## src/rtl/cdb_arbiter.sv

```systemverilog
// Purpose: round-robin arbiter that picks one functional-unit result per cycle and drives the registered CDB.
// Latency: grant is combinational (0 cycles); the broadcast appears on cdb_* one cycle after the grant.
// Backpressure: none on the CDB; ungranted units keep req_valid/tag/data stable until they see req_grant.
//
// Ports:
//   clk, rst         clock and synchronous active-low reset
//   req_valid        per-unit "result ready" bits
//   req_tag/data     packed per-unit tag/data, unit i at [i*W +: W]
//   flush            squash: no grant this cycle, pointer holds
//   req_grant        one-hot (or zero) combinational grant
//   cdb_valid/tag/data/src  registered broadcast of last cycle's winner
module cdb_arbiter #(
  parameter int N_REQ  = 4,
  parameter int TAG_W  = 6,
  parameter int DATA_W = 32,
  parameter int PW     = $clog2(N_REQ)
) (
  input  logic                    clk,
  input  logic                    rst,
  input  logic [N_REQ-1:0]        req_valid,
  input  logic [N_REQ*TAG_W-1:0]  req_tag,
  input  logic [N_REQ*DATA_W-1:0] req_data,
  input  logic                    flush,
  output logic [N_REQ-1:0]        req_grant,
  output logic                    cdb_valid,
  output logic [TAG_W-1:0]        cdb_tag,
  output logic [DATA_W-1:0]       cdb_data,
  output logic [PW-1:0]           cdb_src
);

  logic [PW-1:0]     rr_ptr;
  logic [PW-1:0]     win_idx;
  logic              win_found;
  logic              grant_any;
  logic [TAG_W-1:0]  tag_arr  [N_REQ];
  logic [DATA_W-1:0] data_arr [N_REQ];
  int                idx;

  for (genvar g = 0; g < N_REQ; g++) begin : g_unpack
    assign tag_arr[g]  = req_tag[g*TAG_W +: TAG_W];
    assign data_arr[g] = req_data[g*DATA_W +: DATA_W];
  end

  // Scan from rr_ptr upward with wrap; the first requester found wins.
  always_comb begin
    win_idx   = '0;
    win_found = 1'b0;
    idx       = 0;
    for (int k = 0; k < N_REQ; k++) begin
      idx = int'(rr_ptr) + k;
      if (idx >= N_REQ) idx = idx - N_REQ;
      if (!win_found && req_valid[idx]) begin
        win_found = 1'b1;
        win_idx   = PW'(idx);
      end
    end
  end

  // Reset and flush both mask the grant; the registers below key off grant_any only.
  assign grant_any = win_found && rst && !flush;

  always_comb begin
    req_grant = '0;
    if (grant_any) req_grant[win_idx] = 1'b1;
  end

  always_ff @(posedge clk) begin
    if (!rst) begin
      rr_ptr    <= '0;
      cdb_valid <= 1'b0;
      cdb_tag   <= '0;
      cdb_data  <= '0;
      cdb_src   <= '0;
    end else if (grant_any) begin
      cdb_valid <= 1'b1;
      cdb_tag   <= tag_arr[win_idx];
      cdb_data  <= data_arr[win_idx];
      cdb_src   <= win_idx;
      rr_ptr    <= (win_idx == PW'(N_REQ-1)) ? '0 : win_idx + PW'(1);
    end else begin
      // Payload and pointer hold; only the valid pulse ends.
      cdb_valid <= 1'b0;
    end
  end

endmodule

```

## config.mk

```make
export PLATFORM = asap7
export DESIGN_NAME = cdb_arbiter
export DESIGN_NICKNAME = d
export VERILOG_FILES = /design/src/rtl/cdb_arbiter.sv
export SDC_FILE = /design/constraint.sdc
export NUM_CORES = 1
export LEC_CHECK = 0
export BUFFER_PORTS_ARGS = -buffer_cell BUFx2_ASAP7_75t_R
export CORE_MARGIN = 1
export CORE_UTILIZATION = 51
export CORNER = WC
export DETAILED_ROUTE_END_ITERATION = 6
export GPL_ROUTABILITY_DRIVEN = 0
export PLACE_DENSITY = 0.92
export SYNTH_ARGS = -nofsm -noshare
export SYNTH_HDL_FRONTEND = slang
export SYNTH_SLANG_ARGS = --single-unit
```

## constraint.sdc

```tcl
# times in ps, capacitances in fF
create_clock -name clk -period 1230 [get_ports clk]
set_input_delay 61.5 -clock clk [delete_from_list [all_inputs] [get_ports clk]]
set_output_delay 61.5 -clock clk [all_outputs]
set_load 2 [all_outputs]
```

# ---- After elaboration in Yosys (flattened, before gate mapping)
# Cells that the tools add are included.
dict set report classes {
  n_reduce_logical 10
  n_bitwise 1
  order_cmp 11
  n_eq_ne 1
  add_sub_neg 8
  muxes 35
}
# cell n
set op_table {}
lappend op_table {{32-bit two-way mux} 6}
lappend op_table {{32-bit by 4-bit < comparator with 1-bit output, second input constant} 4}
lappend op_table {{32-bit binary-select mux with 2-bit select} 1}
lappend op_table {{1-bit two-way mux} 14}
lappend op_table {{6-bit binary-select mux with 2-bit select} 1}
lappend op_table {{3-bit >= comparator, second input constant} 4}
lappend op_table {{6-bit two-way mux} 2}
lappend op_table {{3-bit by 3-bit subtractor with 4-bit output, second input constant} 3}
lappend op_table {{2-bit two-way mux} 5}
lappend op_table {{1-bit binary-select mux with 2-bit select} 4}
lappend op_table {{2-bit by 2-bit adder with 3-bit output, second input constant} 2}
lappend op_table {{1-bit logical AND} 6}
lappend op_table {{1-bit zero test} 4}
lappend op_table {{4-bit two-way mux} 1}
lappend op_table {{2-bit by 3-bit subtractor with 4-bit output, second input constant} 1}
lappend op_table {{2-bit by 1-bit adder with 3-bit output, second input constant} 1}
lappend op_table {{2-bit by 3-bit >= comparator with 1-bit output, second input constant} 1}
lappend op_table {{2-bit by 3-bit < comparator with 1-bit output, second input constant} 1}
lappend op_table {{2-bit inverter with 3-bit output} 1}
lappend op_table {{2-bit by 1-bit adder with 2-bit output, second input constant} 1}
lappend op_table {{1-bit demux with 2-bit select} 1}
lappend op_table {{2-bit equality test, second input constant} 1}
lappend op_table {{2-bit by 1-bit >= comparator with 1-bit output, second input constant} 1}
dict set report word_totals {
  out_inout_bits 45
  inputBits 159
  reg_bits 43
  wordCells 71
}

# ---- Longest topological paths before layout
# Gate-level depths: netlist (run 1).
dict set report depth {
  depth_word 20
  depth_mapped 9
  depth_no_buf 7
}

# ---- Least setup slack after synthesis (run 1)
# Ideal clock, no wire load.
dict set report synth_path {
  path_kind {reg2out}
  startpoint {register rr_ptr[1]}
  endpoint {output port req_grant[3]}
  setup_slack_ps 799.1
  arrival_time_ps 369.4
  n_path_buf 2
  required_ps 1168.5
  path_stages_with_launch 8
  cell_sequence {DFFHQNx1 OAI21x1 AO221x1 BUFx2 OA21x2 BUFx2 OR3x1 INVx1}
}
dict set report synth_via {
  elab_chain_cells 20
  elab_cells_between_ends 49
  classes_between {add/sub (7); order compare (6); mux (27); reduce/logical (9)}
}
# element line
set synth_rtl {}
lappend synth_rtl {{start: declaration} 31} ;# logic [PW-1:0] rr_ptr;
lappend synth_rtl {{start signal: assignment} 79} ;# rr_ptr <= (win_idx == PW'(N_REQ-1)) ? '0 : win_idx + PW'(1);
lappend synth_rtl {{parallel branches: the longest is 19 deep, another holds 3-bit by 3-bit subtractor with 4-bit output} n/a}
lappend synth_rtl {{4-bit two-way mux *} 64} ;# if (grant_any) req_grant[win_idx] = 1'b1;
lappend synth_rtl {{end: declaration} 24} ;# output logic [N_REQ-1:0] req_grant,
# Mark *: on every way between the ends. The select of a mux whose other input is x is not followed.

# ---- Final worst setup path (run 1)
dict set report layout_path {
  startpoint {register rr_ptr[0]}
  endpoint {output port req_grant[3]}
}
# Same word-level chain as after synthesis.

==> results.yml, run 1 <==
run_status:
  status: "finished clean"
final_layout:
  area_growth_pct: 28.4
  drive_above_1_share: 0.671
  fin_cells: 638
  fin_nets: 726
  diodes: 0
  fin_area_um2: 62.2
  fill_cells: 481
synthesis:
  seq_area_frac_synth: 0.259
  netlist_area_um2: 48.5
  ys_async_sr_fraction: 0
  netlist_instances: 404
  synth_nets: 563
  ys.flop_type: "DFFHQNx1"
  ys_types: 23
  synth_area_per_cell_um2: 0.120
  ys_seq_elements: 43
  yosys_warnings: 1
placed_design:
  port-buffer-count: 203
  dp.cells: 630
  dpl-instance-area_um2: 61.5
  hpwl_mm: 1.01
  place_ws_ps: 671
worst_hold_path:
  hold_path.class: "input port to flop"
  worstHoldStart: "rst"
worst_setup_path:
  crit_fanout: 41
  max_stage_delay_ps: 155
  r2r_start: "rr_ptr[0]"
  crit_chain: "AO22x2 > OA21x2 > OR3x1 > INVx1 > BUFx2"
  critPathTopFamily: "compound AO/OA/AOI/OAI gates"
  cp_num_buf_inv: 2
  cp_data_arrival_time_ps: 591
  cp_slowest_cell: "OA21x2"
  startpoint: "rr_ptr[0]"
  required_ps: 1169
  critPathKind: "flop to primary output"
  endpoint_kind: "primary output"
  critPathLaunchType: "flop"
detailed_routing:
  drt-vias-per-instance: 7.84
  wl_per_cell_um: 2.21
  routed_wl_mm: 1.41
  drtPass1Iterations: 4
  ant_nets: 0
  post-route-drc-count: 0
  drt_iter0_drc: 187
  num_vias: 5004
floorplan:
  dieArea_um2: 138
  start_util: 0.528
  fp.dieW_um: 11.8
  ios: 204
  core_area_um2: 91.9
  rows: 35
  die_y_um: 11.8
pwr:
  pwr-share-clk: 0.168
  max-vdd-ir-drop_mv: 0.601
  combPwrFrac: 0.442
  p_int_uw: 70.4
  p_per_area_nw_per_um2: 1660
  power.leakage_nw: 775
  seqPwrFrac: 0.390
  power_switching_uw: 32.1
  switching_share: 0.311
sta:
  min_period_ps: 653
  setup_ws_ps: 577
  slew_violations: 0
  worst_slew_pin_slew_ps: 272
  fin_crit_sh: 0.531
  fmax_ghz: 1.53
  skew_ps: 8.49
  fin_tns_setup_ps: 0
  finalHoldViolCount: 0
  rsz0062_at_grt: "false"
  slew_headroom: 0.150
  finalSetupViolations: 0
grt:
  grt_pass1_vias: 4716
  globalRoute.totalOverflow: 0
  grt_pass1_wl_mm: 2.14
  grtUsageTotal: 0.118
  grt_max_degree: 78
cts:
  cts-root-buf: "BUFx2"
  clock_sinks: 43
  cts_resized: 0
  ctsHtreeMaxLevel: 2
  cts_buffers: 5
  cts_tree: "done"
  clk_latency_ps: 81
  postCtsSetupRepairBufs: 0
  cts.reportedPaths.clkPinSlew_ps: 60
  clockBufferDepth: 2
  ctsHoldBuffers: 0
run:
  cap_viol_max_count: 0
-- Yosys cell counts, types with 2 or more instances --
cell type,instances,area share
AND3x1,2,0.0036
AO21x1,40,0.072
AO221x1,39,0.12
AO22x1,3,0.0081
AOI221x1,2,0.0084
BUFx12f,2,0.011
BUFx2,50,0.075
DFFHQNx1,43,0.26
INVx1,50,0.045
NAND2x1,2,0.0036
OA211x2,117,0.28
OA21x2,40,0.084
OAI21x1,2,0.0048
OR2x2,2,0.0036
OR3x1,2,0.0036
-- state kept, by name, summed over array words and instances (netlist names) --
signal and cells:
cdb_tag 6, cdb_src 2, cdb_valid 1, rr_ptr 2, cdb_data 32
-- worst paths after layout --
check / endpoint / slack (ps) / cells after the start
min: cdb_src[1] / 11 / 3
min reg2reg: cdb_src[1] / 85 / 1
max reg2reg: cdb_data[18] / 691 / 4
max: req_grant[3] / 577 / 5
-- metrics by stage --
step	util	hold slack [ps]	power [mW]
after floorplan	-	77.0	0.0749
after global placement	0.670	86.9	0.0865
after detailed placement	0.670	85.5	0.0872
after CTS	0.678	8.76	0.103
after global routing	0.678	7.97	0.106
final	0.678	10.7	0.103
-- metal layers --
layer / share of wire / track usage / wire length [um]
M7: 0 / 0 / 0
M6: 0 / 0 / 0
M5: 0.091 / 0.0632 / 129
M4: 0.15 / 0.0430 / 214
M3: 0.45 / 0.234 / 638
M2: 0.30 / 0.239 / 428
-- cells by family (layout without fill, tap and decap cells) --
logic type / count (synthesis) / in the layout / synth area share
AO/OA/AOI/OAI: 244 / 244 / 0.580
AND/OR/NAND/NOR: 12 / 12 / 0.0222
XOR/XNOR: 1 / 1 / 0.00331
flip-flops: 43 / 43 / 0.259
buffers and inverters: 104 / 268 / 0.136
-- power by group through the flow --
stage | Combinational (mW) | Sequential, mW | Clock (mW)
floorplan | 0.0333 | 0.0416 | 0
global placement | 0.0448 | 0.0417 | 0
CTS | 0.0456 | 0.0403 | 0.0174
detailed placement | 0.0455 | 0.0417 | 0
global route | 0.0476 | 0.0405 | 0.0183
finish | 0.0456 | 0.0403 | 0.0173
-- cell type report --
class	count	area [um^2]	area share
multi-input cells	257	29.4	0.472
repair buffers	209	15.3	0.246
clock buffers	8	0.714	0.0115
inverters	51	2.27	0.0365
well taps	70	2.04	0.0328
flip-flops and latches	43	12.5	0.201
-- placed cells by master, fill, tap and decap left out, drive strengths merged --
| cell | n |
|---|---|
| AO21 | 40 |
| OR4 | 1 |
| NAND2 | 2 |
| DFFHQN | 43 |
| AND2 | 1 |
| OAI21 | 2 |
| AO22 | 3 |
| INV | 51 |
| OA21 | 40 |
| OA211 | 117 |
| OR2 | 2 |
| AND3 | 2 |
| AOI211 | 1 |
| AOI221 | 2 |
| BUF | 217 |
| NOR2 | 1 |
| XNOR2 | 1 |
| OR3 | 3 |
| AO221 | 39 |
-- tightest hold or removal path, stage by stage --
cell	delay, ps
BUFx2	25
INVx1	19
AOI211x1	16
Power figures use the tool's default switching activity.
==> run 2, diff against run 1 <==
--- a/config.mk
+++ b/config.mk
@@ -5,13 +5,14 @@
 export SDC_FILE = /design/constraint.sdc
 export NUM_CORES = 1
 export LEC_CHECK = 0
+export ABC_AREA = 1
 export BUFFER_PORTS_ARGS = -buffer_cell BUFx2_ASAP7_75t_R
 export CORE_MARGIN = 1
-export CORE_UTILIZATION = 51
+export CORE_UTILIZATION = 45
 export CORNER = WC
 export DETAILED_ROUTE_END_ITERATION = 6
 export GPL_ROUTABILITY_DRIVEN = 0
-export PLACE_DENSITY = 0.92
+export PLACE_DENSITY = 0.83
 export SYNTH_ARGS = -nofsm -noshare
 export SYNTH_HDL_FRONTEND = slang
 export SYNTH_SLANG_ARGS = --single-unit
==> constraint.sdc (replaced) <==
# times in ps, capacitances in fF
create_clock -name clk -period 580 [get_ports clk]
set_input_delay 29 -clock clk [delete_from_list [all_inputs] [get_ports clk]]
set_output_delay 29 -clock clk [all_outputs]
set_load 2 [all_outputs]
==> results.yml, run 2 <==
worst_setup_path:
  required_ps: 551
  rr_endpoint: "cdb_data[0]"
  cp_data_arrival_time_ps: 547
  endpoint_kind: "primary output"
  critPathCapture: "req_grant[3]"
  crit_fanout: 6
  critPathKind: "flop to primary output"
  rr_worst_depth: 15
  r2r_start: "rr_ptr[0]"
  critPathLaunchType: "flop"
  r2r_slack_ps: 6
  startpoint: "rr_ptr[0]"
sta:
  hold_ws_ps: 1.82
  setup_ws_ps: 3.72
  worst_slew_pin_slew_ps: 201
  finalHoldViolCount: 0
  slew_headroom: 0.371
  rsz0062_at_grt: "true"
  fin_crit_sh: 0.994
  fmax_ghz: 1.74
  slew_violations: 0
  finalSetupViolations: 0
  skew_ps: 4.56
  min_period_ps: 576
pwr:
  max-vdd-ir-drop_mv: 1.63
  totalPowerFinal_uw: 384
  power.leakage_nw: 966
  p_per_area_nw_per_um2: 4490
synthesis:
  netlist_instances: 552
  yosysMostFrequentCell: "NAND2x1"
  ys_seq_elements: 43
  ys_types: 23
  synth_nets: 711
  synth_area_per_cell_um2: 0.109
  seq_area_frac_synth: 0.207
  yosysTopAreaCell: "DFFHQNx1"
  ys_async_sr_fraction: 0
  netlist_area_um2: 60.4
  yosys_warnings: 1
  synth_top_area_frac: 0.207
  synth_area_leaders: "DFFHQNx1, NAND2x1, AOI21x1"
  netlist_top_cells_count: "NAND2x1, AOI21x1, INVx1"
  ys.flop_type: "DFFHQNx1"
cts:
  ctsHtreeMaxLevel: 2
  cts_tree: "done"
  clk_latency_ps: 86
  cts-root-buf: "BUFx4"
  cts_buffers: 5
  clock_sinks: 43
  clockBufferDepth: 2
  cts.reportedPaths.clkPinSlew_ps: 40
placed_design:
  place_ws_ps: -11.6
  hpwl_mm: 1.27
  port-buffer-count: 203
  dp.cells: 815
grt:
  grtUsageTotal: 0.113
  grt_pass1_wl_mm: 2.66
  grt_pass1_vias: 5794
  globalRoute.totalOverflow: 0
  grt_max_degree: 53
detailed_routing:
  wl_per_cell_um: 1.91
  post-route-drc-count: 0
  drt-vias-per-instance: 6.41
  drtPass1Iterations: 3
  drt_iter0_drc: 66
  routed_wl_mm: 1.75
  num_vias: 5873
  ant_nets: 0
floorplan:
  ios: 204
  core_area_um2: 131
  die_y_um: 13.6
  rows: 42
  dieArea_um2: 185
  start_util: 0.461
  fp.dieW_um: 13.6
run_status:
  status: "finished clean"
worst_hold_path:
  hold_path.class: "input port to flop"
final_layout:
  multi_input_area_um2: 41.1
  regArea_um2: 12.5
  drive_above_1_share: 0.419
  top_regs: "cdb_data x32, cdb_tag x6"
  final_util: 0.652
  fin_nets: 990
  largest_reg_flops: 32
  fin_cells: 916
  largest-register: "cdb_data"
  diodes: 0
  fill_cells: 620
  layout_commonest_cell: "BUFx2"
  area_growth_pct: 41.4
  layout_common_cells: "BUFx2, NAND2x1, AOI21x1"
run:
  cap_viol_max_count: 0
## run 2: cell types whose count changed in the layout (fill, tap and decap cells not counted), sizes merged, moves of 12 or more
cell / before / now
NOR2: 1 / 13
OAI21: 2 / 47
OA21: 40 / 2
NAND2: 2 / 136
NAND3: 0 / 30
AOI21: 0 / 98
BUF: 217 / 323
OA211: 117 / 2
AO221: 39 / 0
INV: 51 / 81
## run 2: critical path, stage by stage (launching register included)
cell and delay, ps:
DFFHQNx1 92, BUFx6f 40, BUFx3 33, NAND2x2 16
NAND2x1 30, NOR2x2 29, NAND2x1 30, OAI21x1 21
OAI21x1 35, BUFx3 40, INVx3 11, NAND2x1 22
NOR2x1 21, BUFx2 37
## run 2: how the worst min path moves through the flow
stage	slack, ps	cells past startpoint	end	start
3_5_place_dp	93	3	cdb_src[1]	rst
2_1_floorplan	56	2	cdb_src[1]	rst
5_1_grt	-1	4	cdb_data[3]	req_data[67]
6_report	2	5	cdb_tag[5]	req_tag[11]
4_1_cts	0.02	5	cdb_data[8]	req_data[40]
3_3_place_gp	92	3	cdb_src[1]	rst
## run 2: layout make-up
cell class / instances / share of cell area
multi-input cells: 385 / 0.481
flip-flops and latches: 43 / 0.147
inverters: 81 / 0.0430
repair buffers: 315 / 0.286
clock buffers: 8 / 0.0143
well taps: 84 / 0.0287
## run 2: stage by stage
stage,cell area [um^2],TNS [ps]
final,85.5,0
after global routing,85.5,-59.9
after CTS,82.5,0
after detailed placement,76.2,-140
after global placement,76.2,0
after floorplan,60.4,0
## run 2: power breakdown
group / total, mW / internal (mW) / leakage [nW] / switching [mW]
Combinational: 0.243 / 0.0983 / 827 / 0.144
Clock: 0.0575 / 0.0327 / 23.3 / 0.0248
Sequential: 0.0835 / 0.0801 / 116 / 0.00326
Total: 0.384 / 0.211 / 966 / 0.172
## run 2: kinds of logic after synthesis
family,Yosys count,share of synthesized area
flip-flops,43,0.207
buffers and inverters,124,0.120
AND/OR/NAND/NOR,185,0.309
XOR/XNOR,2,0.00531
AO/OA/AOI/OAI,198,0.358
## run 2: timing repair
action / in CTS / in global routing
setup buffers: 29 / 5
pin swaps: 15 / 12
cloned: 2 / 0
hold buffers: 31 / 26
gates resized for setup: 14 / 17
hold endpoints to repair: 17 / 15
setup endpoints to repair: 25 / 40
## run 2: routing by layer
layer | vias to the layer above | global-route usage | wire length, um
M4 | 117 | 0.0457 | 238
M1 | 2323 | - | -
M7 | - | 0 | 0
M2 | 2952 | 0.225 | 540
M3 | 481 | 0.236 | 863
M6 | 0 | 0 | 0
M5 | 0 | 0.0439 | 111
==> run 3, diff against run 2 <==
--- a/config.mk
+++ b/config.mk
@@ -8,11 +8,12 @@
 export ABC_AREA = 1
 export BUFFER_PORTS_ARGS = -buffer_cell BUFx2_ASAP7_75t_R
 export CORE_MARGIN = 1
-export CORE_UTILIZATION = 45
+export CORE_UTILIZATION = 54
 export CORNER = WC
+export CTS_BUF_LIST = BUFx16f_ASAP7_75t_R
 export DETAILED_ROUTE_END_ITERATION = 6
 export GPL_ROUTABILITY_DRIVEN = 0
-export PLACE_DENSITY = 0.83
+export PLACE_DENSITY = 0.92
 export SYNTH_ARGS = -nofsm -noshare
 export SYNTH_HDL_FRONTEND = slang
 export SYNTH_SLANG_ARGS = --single-unit
==> constraint.sdc (replaced) <==
# times in ps, capacitances in fF
create_clock -name clk -period 730 [get_ports clk]
set_input_delay 36.5 -clock clk [delete_from_list [all_inputs] [get_ports clk]]
set_output_delay 36.5 -clock clk [all_outputs]
set_load 2 [all_outputs]
==> results.yml, run 3 (synthesis results as in run 2) <==
worst_setup_path:
  startpoint: "rr_ptr[0]"
  cp_slowest_cell: "DFFHQNx2"
  cp_num_buf_inv: 3
  endpoint_kind: "primary output"
  r2r_start: "rr_ptr[0]"
  required_ps: 694
  critPathTopFamily: "simple AND/OR/NAND/NOR gates"
  cp_data_arrival_time_ps: 647
  max_stage_delay_ps: 136
  crit_chain: "INVx2 > NAND2x1 > AOI21x1 > NOR2x2 > AND2x2 > OAI21x1 > INVx2 > NAND2x1 > NOR2x1 > BUFx2"
  critPathLaunchType: "flop"
  crit_fanout: 11
  critPathKind: "flop to primary output"
floorplan:
  start_util: 0.559
  dieArea_um2: 158
  die_y_um: 12.6
  ios: 204
  fp.dieW_um: 12.6
  core_area_um2: 108
  rows: 38
cts:
  clockBufferDepth: 2
  cts_buffers: 5
  cts_tree: "done"
  cts-root-buf: "BUFx16f"
  postCtsSetupRepairBufs: 0
  cts.reportedPaths.clkPinSlew_ps: 16
  clock_sinks: 43
  ctsHoldBuffers: 0
  ctsHtreeMaxLevel: 2
  clk_latency_ps: 56
sta:
  slew_headroom: 0.394
  min_period_ps: 684
  rsz0062_at_grt: "false"
  fin_crit_sh: 0.937
  fmax_ghz: 1.46
  fin_tns_setup_ps: 0
  slew_violations: 0
  worst_slew_pin_slew_ps: 194
  skew_ps: 2.95
  finalHoldViolCount: 0
  finalSetupViolations: 0
pwr:
  pwr-share-clk: 0.224
  seqPwrFrac: 0.226
  max-vdd-ir-drop_mv: 2.42
  p_per_area_nw_per_um2: 3870
  p_int_uw: 168
  power_switching_uw: 131
  power.leakage_nw: 849
  switching_share: 0.436
  combPwrFrac: 0.550
detailed_routing:
  drt_iter0_drc: 66
  routed_wl_mm: 1.53
  wl_per_cell_um: 1.89
  num_vias: 5373
  drt-vias-per-instance: 6.61
  drtPass1Iterations: 3
  post-route-drc-count: 0
  ant_nets: 0
grt:
  grt_pass1_wl_mm: 2.50
  globalRoute.totalOverflow: 0
  grt_pass1_vias: 5465
  grtUsageTotal: 0.118
  grt_max_degree: 38
final_layout:
  largest-register: "cdb_data"
  final_util: 0.717
  layout_commonest_cell: "BUFx2"
  fill_cells: 559
  largest_reg_flops: 32
  top_regs: "cdb_data x32, cdb_tag x6"
  layout_common_cells: "BUFx2, NAND2x1, AOI21x1"
  drive_above_1_share: 0.332
  fin_nets: 895
  area_growth_pct: 28.2
  diodes: 0
placed_design:
  hpwl_mm: 1.28
  port-buffer-count: 203
run_status:
  status: "finished clean"
run:
  cap_viol_max_count: 0
worst_hold_path:
  hold_path.class: "input port to flop"
  worstHoldStart: "rst"
## run 3: changes by cell type in the layout (fill, tap and decap cells not counted), moves of 4 or more
cell and change:
BUFx2 -76, BUFx4 -5, NAND2x1 +6, BUFx3 -10, BUFx16f +6, BUFx6f -6
BUFx10 -4, NAND2x2 -6
## run 3: repair_timing
| action | CTS | global route |
|---|---|---|
| hold endpoints to repair | 0 | 0 |
| gates resized for setup | 0 | 1 |
| setup endpoints to repair | 0 | 1 |
## run 3: routing by layer
metal / global-route usage / share of wire / vias up / routed length, um
M6: 0 / 0 / 0 / 0
M4: 0.0385 / 0.13 / 116 / 200
M2: 0.251 / 0.32 / 2692 / 492
M1: - / - / 2133 / -
M5: 0.0547 / 0.079 / 0 / 121
M3: 0.234 / 0.47 / 432 / 719
M7: 0 / 0 / - / 0
## run 3: area by class of cell
type                       count  area [um^2]  share of cell area
clock inverter                 2        0.117             0.00151
clock buffer                   6         1.92              0.0248
timing repair buffer         220         16.4               0.211
tap                           76         2.22              0.0286
sequential                    43         12.6               0.162
multi-input combinational    385         40.7               0.525
inverter                      81         3.60              0.0465
## run 3: worst register-to-register path: cells and delay by family (launching register included)
family / cells / stage delay [ps]
buffers and inverters: 3 / 198
AO/OA/AOI/OAI: 4 / 161
AND/OR/NAND/NOR: 4 / 153
flip-flops: 1 / 136
## run 3: metrics by stage
| stage | setup slack, ps | cell area (um^2) | hold slack [ps] | power (mW) | cells |
|---|---|---|---|---|---|
| after floorplan | 205 | 60.4 | 63.4 | 0.206 | 552 |
| after global placement | 75.3 | 75.4 | 98.0 | 0.231 | 805 |
| after detailed placement | 52.9 | 75.4 | 98.5 | 0.234 | 805 |
| after CTS | 15.6 | 77.4 | 39.6 | 0.301 | 813 |
| after global routing | 21.2 | 77.4 | 40.6 | 0.311 | 813 |
| final | 46.0 | 77.4 | 40.3 | 0.300 | 813 |
## run 3: worst paths after layout
kind | endpoint | slack (ps) | cells past startpoint
hold / removal | cdb_src[1] | 40 | 3
setup / recovery | req_grant[3] | 46 | 10
setup reg to reg | cdb_data[2] | 75 | 11
hold reg to reg | cdb_data[7] | 99 | 2
## run 3: power by group through the flow
stage | Combinational, mW | Clock [mW] | Sequential, mW
after global placement | 0.162 | 0 | 0.0691
after global routing | 0.174 | 0.0693 | 0.0683
after detailed placement | 0.165 | 0 | 0.0693
after CTS | 0.165 | 0.0675 | 0.0679
after floorplan | 0.138 | 0 | 0.0684
final | 0.165 | 0.0671 | 0.0679
